==> src/rtl/ica_pkg.sv <==
// Shared definitions for the ICA decorrelation datapath: Q12.13 widths,
// the control state encoding and the saturating accumulator narrow.
package ica_pkg;

  localparam int DATA_W = 26;
  localparam int FRAC_W = 13;
  localparam int ACC_W  = 54;

  typedef enum logic [1:0] {
    IDLE = 2'd0,
    RUN  = 2'd1,
    DONE = 2'd2
  } state_t;

  localparam logic signed [ACC_W-1:0] ACC_SAT_MAX =
    {{(ACC_W-DATA_W+1){1'b0}}, {(DATA_W-1){1'b1}}};
  localparam logic signed [ACC_W-1:0] ACC_SAT_MIN =
    {{(ACC_W-DATA_W+1){1'b1}}, {(DATA_W-1){1'b0}}};

  // Drops the fraction (arithmetic shift, floor) and clamps to DATA_W.
  function automatic logic [DATA_W-1:0] sat_narrow(input logic signed [ACC_W-1:0] acc);
    logic signed [ACC_W-1:0] sh;
    sh = acc >>> FRAC_W;
    if (sh > ACC_SAT_MAX)
      return {1'b0, {(DATA_W-1){1'b1}}};
    else if (sh < ACC_SAT_MIN)
      return {1'b1, {(DATA_W-1){1'b0}}};
    else
      return sh[DATA_W-1:0];
  endfunction

endpackage

==> src/rtl/mac_sat26.sv <==
// Single registered signed multiply-accumulate; clr restarts the sum with this
// cycle's product, sat_o is the narrowed value of the sum being registered.
module mac_sat26
  import ica_pkg::*;
(
  input  logic                     clk,
  input  logic                     rst_n,
  input  logic                     en_i,
  input  logic                     clr_i,
  input  logic signed [DATA_W-1:0] a_i,
  input  logic signed [DATA_W-1:0] b_i,
  output logic        [DATA_W-1:0] sat_o
);

  logic signed [ACC_W-1:0]    acc_q, acc_d;
  logic signed [2*DATA_W-1:0] prod;
  logic signed [ACC_W-1:0]    prod_ext;
  logic signed [ACC_W-1:0]    acc_nxt;

  always_comb begin
    prod     = $signed({{DATA_W{a_i[DATA_W-1]}}, a_i}) *
               $signed({{DATA_W{b_i[DATA_W-1]}}, b_i});
    prod_ext = {{(ACC_W-2*DATA_W){prod[2*DATA_W-1]}}, prod};
    acc_nxt  = (clr_i ? '0 : acc_q) + prod_ext;
    acc_d    = en_i ? acc_nxt : acc_q;
    sat_o    = sat_narrow(acc_nxt);
  end

  always_ff @(posedge clk or negedge rst_n) begin
    if (!rst_n) acc_q <= '0;
    else        acc_q <= acc_d;
  end

endmodule

==> src/rtl/symm_apply4.sv <==
// Computes O = A*W for 4x4 Q13 matrices with one shared MAC over 64 cycles;
// start is only accepted while idle, done pulses once per completed product.
module symm_apply4
  import ica_pkg::*;
(
  input  logic              clk_app4,
  input  logic              rstn_app4,
  input  logic              start_app4,
  input  logic [DATA_W-1:0] a11, a12, a13, a14,
  input  logic [DATA_W-1:0] a21, a22, a23, a24,
  input  logic [DATA_W-1:0] a31, a32, a33, a34,
  input  logic [DATA_W-1:0] a41, a42, a43, a44,
  input  logic [DATA_W-1:0] w11, w12, w13, w14,
  input  logic [DATA_W-1:0] w21, w22, w23, w24,
  input  logic [DATA_W-1:0] w31, w32, w33, w34,
  input  logic [DATA_W-1:0] w41, w42, w43, w44,
  output logic              busy_app4,
  output logic              done_app4,
  output logic [DATA_W-1:0] o11, o12, o13, o14,
  output logic [DATA_W-1:0] o21, o22, o23, o24,
  output logic [DATA_W-1:0] o31, o32, o33, o34,
  output logic [DATA_W-1:0] o41, o42, o43, o44
);

  state_t state_q, state_d;
  logic [5:0] idx_q, idx_d;
  logic busy_q, busy_d, done_q, done_d;
  logic [3:0][3:0][DATA_W-1:0] a_in, w_in;
  logic [3:0][3:0][DATA_W-1:0] a_q, a_d, w_q, w_d, o_q, o_d;
  logic [1:0] r, c, k;
  logic              mac_en, mac_clr;
  logic [DATA_W-1:0] mac_a, mac_b, mac_sat;

  assign a_in[0][0] = a11; assign a_in[0][1] = a12; assign a_in[0][2] = a13; assign a_in[0][3] = a14;
  assign a_in[1][0] = a21; assign a_in[1][1] = a22; assign a_in[1][2] = a23; assign a_in[1][3] = a24;
  assign a_in[2][0] = a31; assign a_in[2][1] = a32; assign a_in[2][2] = a33; assign a_in[2][3] = a34;
  assign a_in[3][0] = a41; assign a_in[3][1] = a42; assign a_in[3][2] = a43; assign a_in[3][3] = a44;
  assign w_in[0][0] = w11; assign w_in[0][1] = w12; assign w_in[0][2] = w13; assign w_in[0][3] = w14;
  assign w_in[1][0] = w21; assign w_in[1][1] = w22; assign w_in[1][2] = w23; assign w_in[1][3] = w24;
  assign w_in[2][0] = w31; assign w_in[2][1] = w32; assign w_in[2][2] = w33; assign w_in[2][3] = w34;
  assign w_in[3][0] = w41; assign w_in[3][1] = w42; assign w_in[3][2] = w43; assign w_in[3][3] = w44;

  assign o11 = o_q[0][0]; assign o12 = o_q[0][1]; assign o13 = o_q[0][2]; assign o14 = o_q[0][3];
  assign o21 = o_q[1][0]; assign o22 = o_q[1][1]; assign o23 = o_q[1][2]; assign o24 = o_q[1][3];
  assign o31 = o_q[2][0]; assign o32 = o_q[2][1]; assign o33 = o_q[2][2]; assign o34 = o_q[2][3];
  assign o41 = o_q[3][0]; assign o42 = o_q[3][1]; assign o43 = o_q[3][2]; assign o44 = o_q[3][3];

  assign busy_app4 = busy_q;
  assign done_app4 = done_q;

  always_ff @(posedge clk_app4 or negedge rstn_app4) begin
    if (!rstn_app4) state_q <= IDLE;
    else            state_q <= state_d;
  end

  always_comb begin
    state_d = state_q;
    case (state_q)
      IDLE:    if (start_app4) state_d = RUN;
      RUN:     if (idx_q == 6'd63) state_d = DONE;
      DONE:    state_d = IDLE;
      default: state_d = IDLE;
    endcase
  end

  // busy/done are registered, so they trail the state by one cycle.
  always_comb begin
    busy_d = (state_q != IDLE);
    done_d = (state_q == DONE);
  end

  assign r = idx_q[5:4];
  assign c = idx_q[3:2];
  assign k = idx_q[1:0];

  assign mac_en  = (state_q == RUN);
  assign mac_clr = (k == 2'd0);
  assign mac_a   = a_q[r][k];
  assign mac_b   = w_q[k][c];

  mac_sat26 u_mac (
    .clk   (clk_app4),
    .rst_n (rstn_app4),
    .en_i  (mac_en),
    .clr_i (mac_clr),
    .a_i   (mac_a),
    .b_i   (mac_b),
    .sat_o (mac_sat)
  );

  always_comb begin
    a_d   = a_q;
    w_d   = w_q;
    o_d   = o_q;
    idx_d = idx_q;
    if (state_q == IDLE && start_app4) begin
      a_d   = a_in;
      w_d   = w_in;
      idx_d = '0;
    end
    if (state_q == RUN) begin
      idx_d = idx_q + 6'd1;
      if (k == 2'd3) o_d[r][c] = mac_sat;
    end
  end

  always_ff @(posedge clk_app4 or negedge rstn_app4) begin
    if (!rstn_app4) begin
      idx_q  <= '0;
      busy_q <= 1'b0;
      done_q <= 1'b0;
      a_q    <= '0;
      w_q    <= '0;
      o_q    <= '0;
    end else begin
      idx_q  <= idx_d;
      busy_q <= busy_d;
      done_q <= done_d;
      a_q    <= a_d;
      w_q    <= w_d;
      o_q    <= o_d;
    end
  end

endmodule

==> config.mk <==
export PLATFORM = ihp-sg13g2
export DESIGN_NAME = symm_apply4
export DESIGN_NICKNAME = d
export VERILOG_FILES = /design/src/rtl/ica_pkg.sv /design/src/rtl/mac_sat26.sv /design/src/rtl/symm_apply4.sv
export SDC_FILE = /design/constraint.sdc
export NUM_CORES = 2
export LEC_CHECK = 0
export BUFFER_PORTS_ARGS = -buffer_cell sg13g2_buf_2
export CAP_MARGIN = 20
export CORE_AREA = 22 22 537 746
export DETAILED_ROUTE_END_ITERATION = 12
export DIE_AREA = 0 0 559 768
export HOLD_SLACK_MARGIN = 0.02
export PLACE_DENSITY_LB_ADDON = 0.15
export SYNTH_ARGS = -nofsm -noshare
export SYNTH_HDL_FRONTEND = slang
export SYNTH_SLANG_ARGS = --single-unit
==> constraint.sdc <==
create_clock -name clk_app4 -period 15.4 [get_ports clk_app4]
set_clock_uncertainty 0.05 [all_clocks]
set_input_delay 1.54 -clock clk_app4 [delete_from_list [all_inputs] [get_ports clk_app4]]
set_output_delay 1.54 -clock clk_app4 [all_outputs]
set_load 0.02 [all_outputs]
==> results.py <==
metrics = {
    "outcome": {
        "run_status": "finished, final reports clean",
    },
    "clock_tree": {
        "cts_tree": "built",
        "cts_sinks": 1312,
        "holdBufCountCts": 0,
        "postCtsSetupBuffers": 0,
        "root_buffer": "buf_16",
        "htree_levels": 5,
        "clk_path_buf_depth": 4,
        "cts_buffers": 206,
        "ctsResizeCount": 0,
        "clk_latency_ps": 430,
        "path_clk_slew_ps": 20,
    },
    "synth": {
        "syn_inst": 11400,
        "synth.area.mux_share_pct": 17.1,
        "synth_sequential_area_ratio_pct": 34.8,
        "yosys-top-cells-area": "dfrbpq_1, mux2_1, xnor2_1",
        "synth_flop_cell": "dfrbpq_1",
        "synthSimpleGateAreaFrac_pct": 14.0,
        "syn_area_per_cell_sq_um": 16.2,
        "synth_comb_area_leader": "multiplexers",
        "synth_xor_area_share_pct": 11.2,
        "synth_top_area_share_pct": 34.8,
        "ys_warn_count": 1,
        "ys_seq_elements": 1312,
        "synth_area_sq_um": 185000,
        "syn_nets": 12200,
        "yosysTopAreaCell": "dfrbpq_1",
        "synth_compound_area_share_pct": 12.6,
        "ys_types": 43,
    },
    "setup_path": {
        "startpoint": "idx_q[0]$_DFFE_PN0P_",
        "reg2regPathDepth": 62,
        "end_kind": "register",
        "path_common_cell": "buf_1",
        "cp_slowest_stage_delay_ps": 510,
        "worstReg2RegStart": "idx_q[0]$_DFFE_PN0P_",
        "worstPathMaxFanout": 8,
        "r2r-end": "o32[4]$_DFFE_PN0P_",
        "startpoint_type": "register",
        "worst_ep_arrival_time_ps": 13360,
        "r2r_slack_ps": 2280,
        "crit_type": "reg -> reg",
        "slowest_stage": "o21ai_1",
        "required_ps": 15650,
    },
    "die": {
        "coreArea_sq_um": 372000,
        "initial_core_util_pct": 49.7,
        "die_h_microns": 768,
        "pin_count": 1253,
        "row_count": 191,
        "fp.dieW_microns": 559,
        "well_tap_count": 0,
        "die-area_sq_um": 429000,
    },
    "finish": {
        "final_cell_mix": "dfrbpq_1, mux2_1, buf_2",
        "final_common_cell": "dfrbpq_1",
        "multi_input_area_sq_um": 101000,
        "layout-drive-gt1-share_pct": 12.6,
        "syn2layout_area_growth_pct": 5.48,
        "ff_latch_area_sq_um": 64300,
        "n_antenna_cell": 0,
        "n_fill_cell": 20500,
        "final_core_util_pct": 52.5,
        "reg_top3": "a_q: 416 flops, w_q: 416 flops, u_mac.acc_q: 54 flops",
        "layout.nets": 13000,
    },
    "detailed_routing": {
        "totalWireLength_microns": 523000,
        "routedWlPerCell_microns": 43.0,
        "vias": 88500,
        "firstDrtPassIters": 5,
        "drc": 0,
        "post_drt_via_cell_ratio": 7.29,
        "drt_iter0_drc": 7461,
        "ant_nets": 0,
    },
    "timing": {
        "rsz0062_at_grt": "no",
        "min_period_ps": 13120,
        "relSlewSlack_pct": 65.1,
        "slew_violations": 0,
        "setup_viol": 0,
        "post-route-period-util_pct": 85.2,
        "hold_viol_final": 0,
        "finalSetupTns_ps": 0,
        "clock.fmax_mhz": 76.2,
        "worstMarginPinSlew_ps": 875,
        "drv_fanout": 0,
    },
    "global_routing": {
        "grt_use_metal2_pct": 36.5,
        "grt_overflow": 0,
        "metal3_usage_pct": 22.4,
        "grt_pass1_vias": 84300,
        "grt_pass1_wl_microns": 725000,
        "antenna_found_initial": 8,
        "grt_use_metal4_pct": 2.55,
        "grt.total_usage_pct": 15.0,
        "grt-busiest-layer": "Metal2",
        "grt_max_degree": 9,
    },
    "flow_run": {
        "drv_cap": 0,
    },
    "place": {
        "routabilityCongestion": 0.663,
        "portBuffers": 1252,
        "dpl.hpwl_microns": 444000,
    },
    "min_path": {
        "hold_path.class": "reg -> reg",
        "hold_start": "state_q[0]$_DFFE_PN0P_",
        "min_to": "done_app4$_DFF_PN0_",
        "holdPathStages": 1,
    },
}
[cells by family (layout without fill, tap and decap cells)]
group / count (synthesis) / after routing
XOR/XNOR: 1426 / 1426
AND/OR/NAND/NOR: 3052 / 3052
flip-flops: 1312 / 1312
AO/OA/AOI/OAI: 2278 / 2278
multiplexers: 1497 / 1497
buffers and inverters: 1819 / 2583
[critical path: cells and delay by family, from the launching register on]
family,cells,cell delay [ps]
buffers and inverters,12,3200
and+or+nand+nor,12,2000
muxes,2,470
DFF,1,310
xor gates and xnor gates,9,1780
AOI/OAI and AO/OA,27,5160
[layout make-up]
class | instances | area share, %
Sequential cell | 1312 | 33.0
Inverter | 182 | 0.511
Multi-Input combinational cell | 8253 | 52.1
Timing Repair Buffer | 2178 | 9.28
Clock buffer | 223 | 5.18
[Yosys cell counts, drive strengths merged (20+ instances only)]
library cell / number
and2: 231
mux2: 1274
or2: 154
nand3: 186
nand2: 977
dlygate4sd2: 20
nor3: 116
nand2b: 172
a21o: 264
nand4: 107
mux4: 223
nor2: 740
and4: 52
nor2b: 113
a21oi: 538
and3: 47
xor2: 388
xnor2: 1038
dfrbpq: 1312
nand3b: 28
a221oi: 97
or3: 62
o21ai: 791
inv: 182
buf: 1617
nor4: 54
a22oi: 588
[how the worst max path moves through the flow]
stage	endpoint	slack [ps]	cells after the start
after detailed placement	o23[8]$_DFFE_PN0P_	2370	62
after global routing	o34[23]$_DFFE_PN0P_	1320	62
after global placement	o32[8]$_DFFE_PN0P_	2690	62
after CTS	o31[23]$_DFFE_PN0P_	2400	62
final	o32[4]$_DFFE_PN0P_	2280	62
after floorplan	o21[17]$_DFFE_PN0P_	7050	77
[layer usage]
| layer | share of wire, % | routed length, microns | vias to the layer above |
|---|---|---|---|
| Metal5 | 0.38 | 1980 | - |
| Metal4 | 9.7 | 50500 | 185 |
| Metal3 | 41 | 217000 | 4345 |
| Metal2 | 48 | 254000 | 42400 |
| Metal1 | - | - | 41600 |
[metrics by stage]
step	hold WS [ps]	area [sq um]	setup WS, ps	instances
2_1_floorplan	210	185000	7050	11400
3_3_place_gp	213	185000	2690	11900
3_5_place_dp	212	185000	2370	11900
4_1_cts	218	195000	2400	12100
5_1_grt	229	195000	1320	12100
6_report	216	195000	2280	12100
Power is not shown: default switching activity piles up to over one toggle a cycle in this logic, so the estimate is an artifact.
